File: config.mk
export PLATFORM = ihp-sg13g2
export DESIGN_NAME = sdram_read_sequencer
export DESIGN_NICKNAME = d
export VERILOG_FILES = /design/src/rtl/sdram_read_sequencer.sv
export SDC_FILE = /design/constraint.sdc
export NUM_CORES = 1
export LEC_CHECK = 0
export ABC_AREA = 1
export CAP_MARGIN = 5
export CORE_ASPECT_RATIO = 1.2
export CORE_MARGIN = 20
export CORE_UTILIZATION = 54
export DETAILED_ROUTE_END_ITERATION = 8
export DONT_BUFFER_PORTS = 1
export GPL_ROUTABILITY_DRIVEN = 1
export PLACE_DENSITY = 0.87
export SYNTH_ARGS = -nofsm -noshare
export SYNTH_HDL_FRONTEND = slang
export SYNTH_SLANG_ARGS = --single-unit
File: constraint.sdc
create_clock -name iclk -period 1.72 [get_ports iclk]
set_input_delay 0.258 -clock iclk [delete_from_list [all_inputs] [get_ports iclk]]
set_output_delay 0.258 -clock iclk [all_outputs]
set_load 0.005 [all_outputs]
File: src/rtl/sdram_read_sequencer.sv
// Host-side read front end for the SDRAM reader: splits a linear word address,
// runs one reader transaction, and returns the word (or a timeout error) on a valid/ready channel.
module sdram_read_sequencer #(
    parameter int TIMEOUT = 32
) (
    input  logic        iclk,
    input  logic        ireset,
    input  logic        iinit_done,
    input  logic        ireq_valid,
    input  logic [24:0] ireq_addr,
    output logic        oreq_ready,
    output logic        orsp_valid,
    output logic [15:0] orsp_data,
    output logic        orsp_err,
    input  logic        irsp_ready,
    output logic        ord_req,
    output logic        ord_enb,
    output logic [12:0] ord_row,
    output logic [9:0]  ord_column,
    output logic [1:0]  ord_bank,
    input  logic        ird_fin,
    input  logic [15:0] ird_data,
    output logic        obusy,
    output logic [15:0] ord_count
);

    localparam int WDW = $clog2(TIMEOUT);

    typedef enum logic [1:0] {
        IDLE,
        ISSUE,
        WAIT,
        RESP
    } state_t;

    state_t         state;
    state_t         state_nxt;
    logic [WDW-1:0] wdog;
    logic           accept;
    logic           fin_hit;
    logic           timeout_hit;

    assign oreq_ready  = (state == IDLE) && iinit_done;
    assign accept      = ireq_valid && oreq_ready;
    assign fin_hit     = (state == WAIT) && ird_fin;
    // Completion on the last watchdog cycle still counts as a success.
    assign timeout_hit = (state == WAIT) && !ird_fin && (wdog == WDW'(TIMEOUT - 1));

    // Reader strobes decode straight from the state register, so an async
    // reset drops the enable in the same instant.
    assign ord_req = (state == ISSUE);
    assign ord_enb = (state == ISSUE) || (state == WAIT);
    assign obusy   = (state != IDLE);

    always_ff @(posedge iclk or posedge ireset) begin
        if (ireset) begin
            state <= IDLE;
        end else begin
            // NOTE: all clocked state uses non-blocking assignment so every register samples pre-edge values.
            state <= state_nxt;
        end
    end

    always_comb begin
        // NOTE: the default assignment first keeps this block from inferring a latch on unlisted paths.
        state_nxt = state;
        case (state)
            IDLE:  if (accept) state_nxt = ISSUE;
            ISSUE: state_nxt = WAIT;
            WAIT:  if (fin_hit || timeout_hit) state_nxt = RESP;
            RESP:  if (irsp_ready) state_nxt = IDLE;
            default: state_nxt = IDLE;
        endcase
    end

    always_ff @(posedge iclk or posedge ireset) begin
        if (ireset) begin
            ord_bank   <= '0;
            ord_row    <= '0;
            ord_column <= '0;
            wdog       <= '0;
            orsp_valid <= 1'b0;
            orsp_data  <= '0;
            orsp_err   <= 1'b0;
            ord_count  <= '0;
        end else begin
            if (accept) begin
                ord_bank   <= ireq_addr[24:23];
                ord_row    <= ireq_addr[22:10];
                ord_column <= ireq_addr[9:0];
            end

            case (state)
                ISSUE: wdog <= '0;
                WAIT: begin
                    wdog <= wdog + 1'b1;
                    if (fin_hit) begin
                        orsp_data  <= ird_data;
                        orsp_err   <= 1'b0;
                        orsp_valid <= 1'b1;
                        ord_count  <= ord_count + 16'd1;
                    end else if (timeout_hit) begin
                        orsp_data  <= '0;
                        orsp_err   <= 1'b1;
                        orsp_valid <= 1'b1;
                    end
                end
                RESP: if (irsp_ready) orsp_valid <= 1'b0;
                default: ;
            endcase
        end
    end

endmodule

==> flow_metrics.py, run 1 <==
metrics = {
    "floorplanning": {
        "dieArea_mm2": 0.01846,
        "io_pins": 110,
        "rows": 27,
        "start_util_pct": 55.82,
        "fp.dieH_um": 144.9,
        "core_area_mm2": 0.008867,
        "tap_cells": 0,
        "dieWidth_um": 127.4,
    },
    "global_routing": {
        "grtUsageTotal_pct": 7.204,
        "grt_pass1_wl_um": 13910,
        "antenna_found_initial": 0,
        "grt-ovfl-total": 0,
        "grt_max_degree": 17,
        "grt_pass1_vias": 1780,
    },
    "logic_synthesis": {
        "synth-main-ff-cell": "dfrbpq_1",
        "ys.warnings.count": 1,
        "synth_cell_types": 21,
        "synth_seq_cells": 66,
        "synth_top_cell_by_area": "dfrbpq_1",
        "syn_area_per_cell_um2": 20.37,
        "synthTopCellsByCount": "66 x dfrbpq_1, 37 x inv_1, 29 x nand2_1",
        "ys_seq_area_share_pct": 65.32,
        "yosysTopAreaCellShare_pct": 65.32,
        "netlist_area_mm2": 0.004950,
        "synth_fp_nets": 290,
        "synth_cells": 243,
        "yosysMostFrequentCell": "dfrbpq_1",
        "synth_area_leaders": "dfrbpq_1 65%, mux2_1 9.2%, nand2_1 4.3%",
    },
    "critical_path": {
        "reg2reg_from": "ord_count[1]$_DFFE_PP0P_",
        "ff2ff_path_depth": 9,
        "crit_path_start_kind": "register",
        "critPathMaxFanout": 4,
        "r2r-end": "ord_count[15]$_DFFE_PP0P_",
        "worst_setup_path_end_kind": "register",
        "arrival_ps": 1570,
        "endpoint": "ord_count[15]$_DFFE_PP0P_",
        "required_ps": 1930,
        "r2r_slack_ps": 370,
        "critPathKind": "reg2reg",
        "worstSetupStartpoint": "ord_count[1]$_DFFE_PP0P_",
    },
    "cts": {
        "clock_latency_ps": 330,
        "cts_tree": "built",
        "clk_pin_slew_ps": 30,
        "root_buffer": "buf_4",
        "cts_buffers": 17,
        "cts_buffer_depth": 2,
        "h-tree-depth": 4,
        "cts_resized": 0,
        "postCtsSetupBuffers": 0,
        "cts.sinks": 66,
    },
    "sta": {
        "fin_crit_ps": 1352,
        "skew_ps": 2.542,
        "fin_crit_sh_pct": 78.59,
        "finalHoldViolations": 0,
        "drv_fanout": 1,
        "setup_tns_ps": 0,
        "setup_viol": 0,
        "max_clock_freq_ghz": 0.7398,
        "rsz0062_at_grt": "false",
        "relSlewSlack_pct": 90.79,
        "timing.final.max_slew_violations": 0,
        "worst_pin_slew_ps": 231.0,
    },
    "route": {
        "via_per_inst": 5.723,
        "routed-wl-metal3_um": 3903,
        "highest_layer": "Metal4",
        "route.metal4.wl_um": 50,
        "avgRoutedWirePerCell_um": 32.40,
        "drt_pre_antenna_iters": 4,
        "wirelength_um": 9364,
        "vias": 1654,
        "ant_nets": 0,
        "drc": 0,
        "wl_metal2_um": 5410,
        "drtIter0Drc": 65,
    },
    "finish": {
        "syn2layout_area_growth_pct": 11.84,
        "drive_gt1_share_pct": 9.689,
        "diodes": 0,
        "fin_nets": 324,
        "fillers": 420,
        "fin_area_mm2": 0.005536,
    },
    "run_status": {
        "status": "finished, violations left",
        "failed_checks": "fanout limit",
    },
    "pwr": {
        "power_density_mw_per_mm2": 917.7,
        "p_leak_nw": 245.1,
        "max-vdd-ir-drop_mv": 7.544,
    },
    "place": {
        "placed_cell_area_mm2": 0.005051,
        "dp_hpwl_um": 7523,
        "gp_congestion": 0.5344,
        "port_buffers": 0,
    },
    "flow_run": {
        "cap_viol_max_count": 0,
    },
    "min_path": {
        "whs_path_depth": 2,
        "hold_path_class": "in2reg",
    },
}
==> how the worst min path moves through the flow <==
stage                                   start                        end  slack (ps)
floorplan                 wdog[4]$_DFFE_PP0P_        wdog[4]$_DFFE_PP0P_         270
global placement          wdog[4]$_DFFE_PP0P_        wdog[4]$_DFFE_PP0P_         280
detailed placement  ord_count[12]$_DFFE_PP0P_  ord_count[12]$_DFFE_PP0P_         310
CTS                                irsp_ready       state[1]$_DFFE_PP0P_           2
global route                      ird_data[2]   orsp_data[2]$_DFFE_PP0P_          10
finish                            ird_data[5]   orsp_data[5]$_DFFE_PP0P_          40
==> where the power goes <==
part | switching (mW) | internal, mW | total, mW
Combinational | 0.367 | 0.329 | 0.696
Clock | 0.433 | 0.724 | 1.16
Sequential | 0.332 | 2.89 | 3.23
Total | 1.13 | 3.95 | 5.08
==> per-layer routing <==
layer	GRT usage (%)	up-vias
Metal5	0	-
Metal4	0	0
Metal3	10.11	13
Metal2	19.75	738
Metal1	-	903
==> cell type report <==
cell class | count | area, um^2 | share of cell area (%)
flip-flops and latches | 66 | 3233 | 58.41
multi-input cells | 130 | 1435 | 25.93
inverters | 40 | 230.4 | 4.163
repair buffers | 22 | 168.7 | 3.048
clock buffers | 17 | 391.9 | 7.080
clock inverters | 14 | 76.20 | 1.377
==> kinds of logic after synthesis <==
group,Yosys count,share of synthesized area (%)
muxes,25,9.164
DFF,66,65.32
AOI/OAI and AO/OA,26,4.765
buffers and inverters,47,5.682
and+or+nand+nor,66,11.25
xor gates and xnor gates,13,3.812
==> timing repair <==
| item | CTS | global route |
|---|---|---|
| endpoints found under the setup margin | 0 | 0 |
| endpoints found under the hold margin | 0 | 1 |
| hold buffers | 0 | 1 |
==> flip-flops by register name (all words and copies together), names as in the netlist <==
| name | flops |
|---|---|
| ord_column | 10 |
| orsp_err | 1 |
| ord_bank | 2 |
| state | 2 |
| ord_count | 16 |
| orsp_data | 16 |
| orsp_valid | 1 |
| wdog | 5 |
| ord_row | 13 |
==> stage by stage <==
stage	setup WS, ps	instances	power (mW)	utilization (%)	hold WS, ps
after floorplan	99.85	243	3.669	-	271.3
final	368.2	289	5.080	62.43	37.27
after CTS	368.5	288	5.133	62.25	2.065
after detailed placement	382.4	257	3.955	56.97	305.6
after global routing	211.5	289	5.323	62.43	12.50
after global placement	447.5	257	3.902	56.97	284.2
==> cells in the final DEF (no fill, tap or decap) <==
cell type / n
mux2_1: 25
dlygate4sd3_1: 1
o21ai_1: 20
xnor2_1: 9
nor3_2: 2
a21oi_1: 6
nor2_1: 12
nor2b_2: 1
inv_4: 2
nor2_2: 3
buf_8: 16
buf_1: 21
and3_1: 1
inv_2: 1
nor2b_1: 3
buf_4: 1
nand3_1: 8
nand2_1: 29
nand2_2: 2
inv_1: 51
dfrbpq_1: 66
nor3_1: 4
xor2_1: 4
nand4_1: 1
==> worst max-delay path: stages, from the launching register on <==
cell and delay, ps:
dfrbpq_1 230, nand2_2 70, nor2_2 90, nand4_1 190, nor3_2 140, nand3_1 200, nor2_1 140, nand3_1 90
nand2_1 50, nand2_1 40
No activity file was read; power rests on OpenSTA's default activity.
==> inputs of run 2 (changes only) <==
==> constraint.sdc (replaced) <==
create_clock -name iclk -period 1.2 [get_ports iclk]
set_input_delay 0.18 -clock iclk [delete_from_list [all_inputs] [get_ports iclk]]
set_output_delay 0.18 -clock iclk [all_outputs]
set_load 0.005 [all_outputs]
==> run 2 against run 1 <==
- clock power increased by 43%
- combinational power increased by 100%
- first-iteration DRC count up 35%
- sequential power increased by 42%
- non-clock buffer count rose by 62
- critical path depth up 2
- cell area grew 18%
- via count grew 18%
- register-to-register slack got worse by 350 ps
- fmax increased by 14%
- count of clock-buffer cells in the layout did not move
- the flow still finishes with violations (fanout limit)
- total power grew 50%
==> flow_metrics.py, run 2 (synthesized netlist as in run 1, its figures left out) <==
metrics = {
    "run_status": {
        "status": "finished, violations left",
        "failed_checks": "fanout limit",
    },
    "sta": {
        "setup_viol": 0,
        "rsz0062_at_grt": "true",
        "max_clock_freq_ghz": 0.8451,
        "fin_crit_ps": 1183,
        "drv_fanout": 1,
        "timing.final.max_slew_violations": 0,
        "worst_pin_slew_ps": 237.7,
        "skew_ps": 4.586,
        "fin_crit_sh_pct": 98.61,
        "relSlewSlack_pct": 90.52,
        "finalHoldViolations": 0,
        "fin_worst_hold_slack_ps": 34.33,
    },
    "route": {
        "highest_layer": "Metal4",
        "avgRoutedWirePerCell_um": 29.79,
        "via_per_inst": 5.550,
        "drtIter0Drc": 88,
        "ant_nets": 0,
        "wirelength_um": 10460,
        "drc": 0,
        "vias": 1948,
        "drt_pre_antenna_iters": 4,
        "wl_metal2_um": 6268,
        "routed-wl-metal3_um": 4023,
        "route.metal4.wl_um": 164,
    },
    "cts": {
        "cts.sinks": 66,
        "h-tree-depth": 4,
        "cts_tree": "built",
        "clock_latency_ps": 320,
        "clk_pin_slew_ps": 30,
        "root_buffer": "buf_4",
        "cts_buffers": 17,
        "cts_buffer_depth": 2,
    },
    "floorplanning": {
        "dieWidth_um": 127.4,
        "fp.dieH_um": 144.9,
        "core_area_mm2": 0.008867,
        "dieArea_mm2": 0.01846,
        "tap_cells": 0,
        "start_util_pct": 55.82,
        "rows": 27,
        "io_pins": 110,
    },
    "critical_path": {
        "cp_num_buf_inv": 5,
        "crit_path_start_kind": "register",
        "crit_cells": 11,
        "critPathMaxFanout": 4,
        "arrival_ps": 1380,
        "r2r-end": "ord_count[14]$_DFFE_PP0P_",
        "endpoint": "ord_count[14]$_DFFE_PP0P_",
        "reg2reg_from": "state[1]$_DFFE_PP0P_",
        "path_cells": "inv_4 > nor2_2 > inv_2 > nor2_2 > inv_4 > nor2b_2 > nand3_1 > buf_4 > nor3_2 > buf_2 > xor2_1",
        "worst_setup_path_end_kind": "register",
        "crit_family": "simple AND/OR/NAND/NOR gates",
        "max_stage_delay_ps": 210,
        "required_ps": 1390,
        "ff2ff_path_depth": 11,
        "crit_slowest_cell": "dfrbpq_2",
        "worstSetupStartpoint": "state[1]$_DFFE_PP0P_",
        "critPathKind": "reg2reg",
        "r2r_slack_ps": 20,
    },
    "finish": {
        "fin_util_pct": 73.73,
        "drive_gt1_share_pct": 19.09,
        "layout_commonest_cell": "dfrbpq_1",
        "fin_area_mm2": 0.006537,
        "mostFrequentLayoutCells": "63 x dfrbpq_1, 50 x inv_1, 42 x dlygate4sd3_1, 28 x buf_1, 25 x mux2_1",
        "fillers": 350,
        "syn2layout_area_growth_pct": 32.07,
        "top_regs": "ord_count x16, orsp_data x16, ord_row x13",
        "fin_nets": 386,
        "diodes": 0,
    },
    "place": {
        "dp_hpwl_um": 7327,
        "gp_congestion": 0.5431,
        "port_buffers": 0,
        "placed_cell_area_mm2": 0.005167,
    },
    "global_routing": {
        "grt_pass1_vias": 2034,
        "grt_max_degree": 17,
        "grtUsageTotal_pct": 7.820,
        "grt_pass1_wl_um": 15290,
        "antenna_found_initial": 0,
        "grt-ovfl-total": 0,
    },
    "flow_run": {
        "cap_viol_max_count": 0,
    },
    "pwr": {
        "power_density_mw_per_mm2": 1167,
        "power_mw": 7.632,
        "max-vdd-ir-drop_mv": 7.317,
        "p_leak_nw": 205.1,
    },
    "min_path": {
        "hold_path_class": "in2reg",
    },
}
run 2: cell count changes in the layout (fill, tap and decap cells not counted), sizes merged:
| cell | previous run | this run |
|---|---|---|
| buf | 38 | 59 |
| dlygate4sd3 | 1 | 42 |
run 2: worst min-delay path by stage:
stage / depth (start not counted) / slack (ps) / startpoint / end
floorplan: 1 / 250 / irsp_ready / state[1]$_DFFE_PP0P_
global placement: 1 / 270 / irsp_ready / state[1]$_DFFE_PP0P_
detailed placement: 1 / 270 / irsp_ready / state[1]$_DFFE_PP0P_
CTS: 3 / 30 / irsp_ready / state[0]$_DFFE_PP0P_
global route: 3 / 10 / irsp_ready / state[0]$_DFFE_PP0P_
finish: 3 / 30 / irsp_ready / state[0]$_DFFE_PP0P_
run 2: layout make-up:
cell class              count  area, um^2  share of cell area (%)
clock buffers              17       391.9                   5.995
clock inverters            14       76.20                   1.166
flip-flops and latches     66        3239                   49.54
multi-input cells         130        1526                   23.34
inverters                  40       232.2                   3.553
repair buffers             84        1072                   16.40
run 2: power by group:
group	switching (mW)	internal [mW]	total [mW]
Sequential	0.430	4.16	4.59
Clock	0.620	1.04	1.66
Combinational	0.689	0.697	1.39
Total	1.74	5.89	7.63
run 2: stage by stage:
| stage | TNS, ps | setup WS [ps] | instances |
|---|---|---|---|
| detailed placement | 0 | 14.89 | 265 |
| global placement | 0 | 70.81 | 265 |
| finish | 0 | 16.73 | 351 |
| global route | -598.7 | -76.65 | 351 |
| floorplan | 0 | 43.82 | 243 |
| CTS | 0 | 1.165 | 342 |
run 2: repair_timing:
item,4_1_cts,5_1_grt
hold buffers,42,0
pin swaps,5,5
gates resized for setup,2,27
endpoints found under the setup margin,1,20
endpoints found under the hold margin,42,0
setup buffers,4,9
run 2: tightest hold or removal path: cells and delay by family:
kind / cells / cell delay, ps
buffers and inverters: 1 / 40
and+or+nand+nor: 2 / 90
run 2: per-layer routing:
metal	global-route usage (%)	up-vias
Metal1	-	1027
Metal2	21.51	903
Metal3	10.91	18
Metal4	0	0
Metal5	0	-
==> inputs of run 3 (changes only) <==
--- a/config.mk
+++ b/config.mk
@@ -10,10 +10,12 @@
 export CORE_ASPECT_RATIO = 1.2
 export CORE_MARGIN = 20
 export CORE_UTILIZATION = 54
+export CTS_CLUSTER_SIZE = 7
 export DETAILED_ROUTE_END_ITERATION = 8
 export DONT_BUFFER_PORTS = 1
 export GPL_ROUTABILITY_DRIVEN = 1
 export PLACE_DENSITY = 0.87
+export REMOVE_ABC_BUFFERS = 1
 export SYNTH_ARGS = -nofsm -noshare
 export SYNTH_HDL_FRONTEND = slang
 export SYNTH_SLANG_ARGS = --single-unit
==> run 3 against run 2 <==
- combinational power rose by 4%
- global-route usage rose by 0.95 points
- utilization fell by 0.61 points
- die area did not move
- sequential share of layout area rose by 0.50 points
- sequential cell count did not move
- worst hold slack improved by 10 ps
- the run ends with fanout limit, setup timing unresolved
- routed wire length rose by 15%
- sequential power rose by 2%
- critical endpoint is now orsp_data[11]$_DFFE_PP0P_
==> flow_metrics.py, run 3 (synthesized netlist as in run 1, its figures left out) <==
metrics = {
    "run_status": {
        "status": "finished, violations left",
        "failed_checks": "fanout limit, setup timing",
    },
    "pwr": {
        "power_density_mw_per_mm2": 1203,
        "p_leak_nw": 205.2,
        "max-vdd-ir-drop_mv": 13.42,
    },
    "finish": {
        "drive_gt1_share_pct": 15.69,
        "top_regs": "ord_count x16, orsp_data x16, ord_row x13",
        "syn2layout_area_growth_pct": 30.98,
        "seq_area_mm2": 0.003244,
        "layout_commonest_cell": "dfrbpq_1",
        "fin_nets": 392,
        "mostFrequentLayoutCells": "60 x dfrbpq_1, 51 x inv_1, 42 x dlygate4sd3_1, 37 x buf_1, 25 x mux2_1",
        "multi_input_area_mm2": 0.001475,
        "fillers": 355,
        "diodes": 0,
        "stdcell_count": 357,
    },
    "sta": {
        "fin_crit_sh_pct": 105.0,
        "rsz0062_at_grt": "true",
        "setup_viol": 8,
        "finalHoldViolations": 0,
        "skew_ps": 9.555,
        "worst_pin_slew_ps": 286.7,
        "relSlewSlack_pct": 88.57,
        "worst_slack_ps": -60.39,
        "timing.final.max_slew_violations": 0,
        "setup_tns_ps": -208.6,
        "fin_crit_ps": 1260,
        "drv_fanout": 1,
        "max_clock_freq_ghz": 0.7934,
    },
    "global_routing": {
        "grtUsageTotal_pct": 8.770,
        "grt_max_degree": 17,
        "grt-ovfl-total": 0,
        "antenna_found_initial": 0,
        "grt_pass1_vias": 2031,
        "grt_pass1_wl_um": 16980,
    },
    "route": {
        "wirelength_um": 12070,
        "drc": 0,
        "vias": 2134,
        "avgRoutedWirePerCell_um": 33.81,
        "via_per_inst": 5.978,
        "drt_pre_antenna_iters": 4,
        "ant_nets": 0,
        "drtIter0Drc": 111,
    },
    "critical_path": {
        "r2r_slack_ps": -60,
        "required_ps": 1400,
        "r2r-end": "orsp_data[11]$_DFFE_PP0P_",
        "worst_setup_path_end_kind": "register",
        "crit_path_start_kind": "register",
        "reg2reg_from": "state[0]$_DFFE_PP0P_",
        "ff2ff_path_depth": 9,
        "critPathKind": "reg2reg",
        "critPathMaxFanout": 8,
        "arrival_ps": 1460,
    },
    "floorplanning": {
        "dieWidth_um": 127.4,
        "start_util_pct": 55.82,
        "fp.dieH_um": 144.9,
        "rows": 27,
        "dieArea_mm2": 0.01846,
        "io_pins": 110,
        "tap_cells": 0,
        "core_area_mm2": 0.008867,
    },
    "min_path": {
        "worstHoldEndpoint": "state[0]$_DFFE_PP0P_",
        "hold_path_class": "in2reg",
        "worst_hold_startpoint": "irsp_ready",
        "whs_path_depth": 3,
    },
    "flow_run": {
        "cap_viol_max_count": 0,
    },
    "cts": {
        "clk_pin_slew_ps": 30,
        "cts.sinks": 66,
        "cts_buffer_depth": 2,
        "cts_tree": "built",
        "root_buffer": "buf_4",
        "h-tree-depth": 4,
        "cts_buffers": 17,
        "clock_latency_ps": 330,
    },
    "place": {
        "gp_congestion": 0.5148,
        "place_ws_ps": -40.68,
        "placedCellCount": 273,
        "port_buffers": 0,
        "dp_hpwl_um": 7640,
    },
}
-- run 3: cell types whose count changed in the layout (fill, tap and decap cells not counted), sizes merged --
cell	change
buf	+6
-- run 3: timing repair --
item                       4_1_cts  5_1_grt
hold endpoints to repair        42        0
setup endpoints to repair       10       20
resized for setup                1       23
setup buffers                    4        8
hold buffers                    42        0
pin swaps                        1        5
-- run 3: per-layer routing --
metal | vias up | share of wire (%) | track usage, % | routed length [um]
Metal1 | 1051 | - | - | -
Metal2 | 1032 | 56 | 24.02 | 6748
Metal3 | 51 | 42 | 12.32 | 5052
Metal4 | 0 | 2.2 | 0 | 268
Metal5 | - | 0 | 0 | 0
-- run 3: area by class of cell --
| cell class | instances | area share (%) |
|---|---|---|
| Inverter | 40 | 3.554 |
| Clock inverter | 14 | 1.175 |
| Timing Repair Buffer | 90 | 16.43 |
| Clock buffer | 17 | 6.045 |
| Sequential cell | 66 | 50.04 |
| Multi-Input combinational cell | 130 | 22.75 |
-- run 3: worst max path at each step --
| stage | from | end | slack, ps |
|---|---|---|---|
| global placement | state[1]$_DFFE_PP0P_ | orsp_data[14]$_DFFE_PP0P_ | 70 |
| CTS | ord_count[1]$_DFFE_PP0P_ | ord_count[15]$_DFFE_PP0P_ | -40 |
| detailed placement | ord_count[1]$_DFFE_PP0P_ | ord_count[12]$_DFFE_PP0P_ | -40 |
| global route | ord_count[1]$_DFFE_PP0P_ | ord_count[15]$_DFFE_PP0P_ | -120 |
| finish | state[0]$_DFFE_PP0P_ | orsp_data[11]$_DFFE_PP0P_ | -60 |
| floorplan | ireset | ord_bank[0]$_DFFE_PP0P_ | -340 |
-- run 3: critical path, cell delays in order (launching register included) --
cell and delay, ps:
dfrbpq_1 210, inv_1 90, nor3_1 140, inv_1 70
and3_1 110, o21ai_1 130, buf_4 220, buf_1 90
nand2_2 40, o21ai_1 30
-- run 3: power by group --
| part | total (mW) | switching (mW) | internal (mW) |
|---|---|---|---|
| Combinational | 1.45 | 0.746 | 0.700 |
| Sequential | 4.66 | 0.492 | 4.17 |
| Clock | 1.69 | 0.655 | 1.04 |
| Total | 7.80 | 1.89 | 5.91 |
-- run 3: metrics by stage --
| stage | power (mW) | cell area (um^2) | utilization (%) | hold slack [ps] |
|---|---|---|---|---|
| finish | 7.800 | 6483 | 73.11 | 44.71 |
| global route | 8.126 | 6483 | 73.11 | 63.83 |
| CTS | 7.548 | 6363 | 71.76 | 22.56 |
| detailed placement | 5.762 | 5178 | 58.40 | 276.3 |
| global placement | 5.688 | 5178 | 58.40 | 270.7 |
| floorplan | 5.243 | 4899 | - | 253.8 |
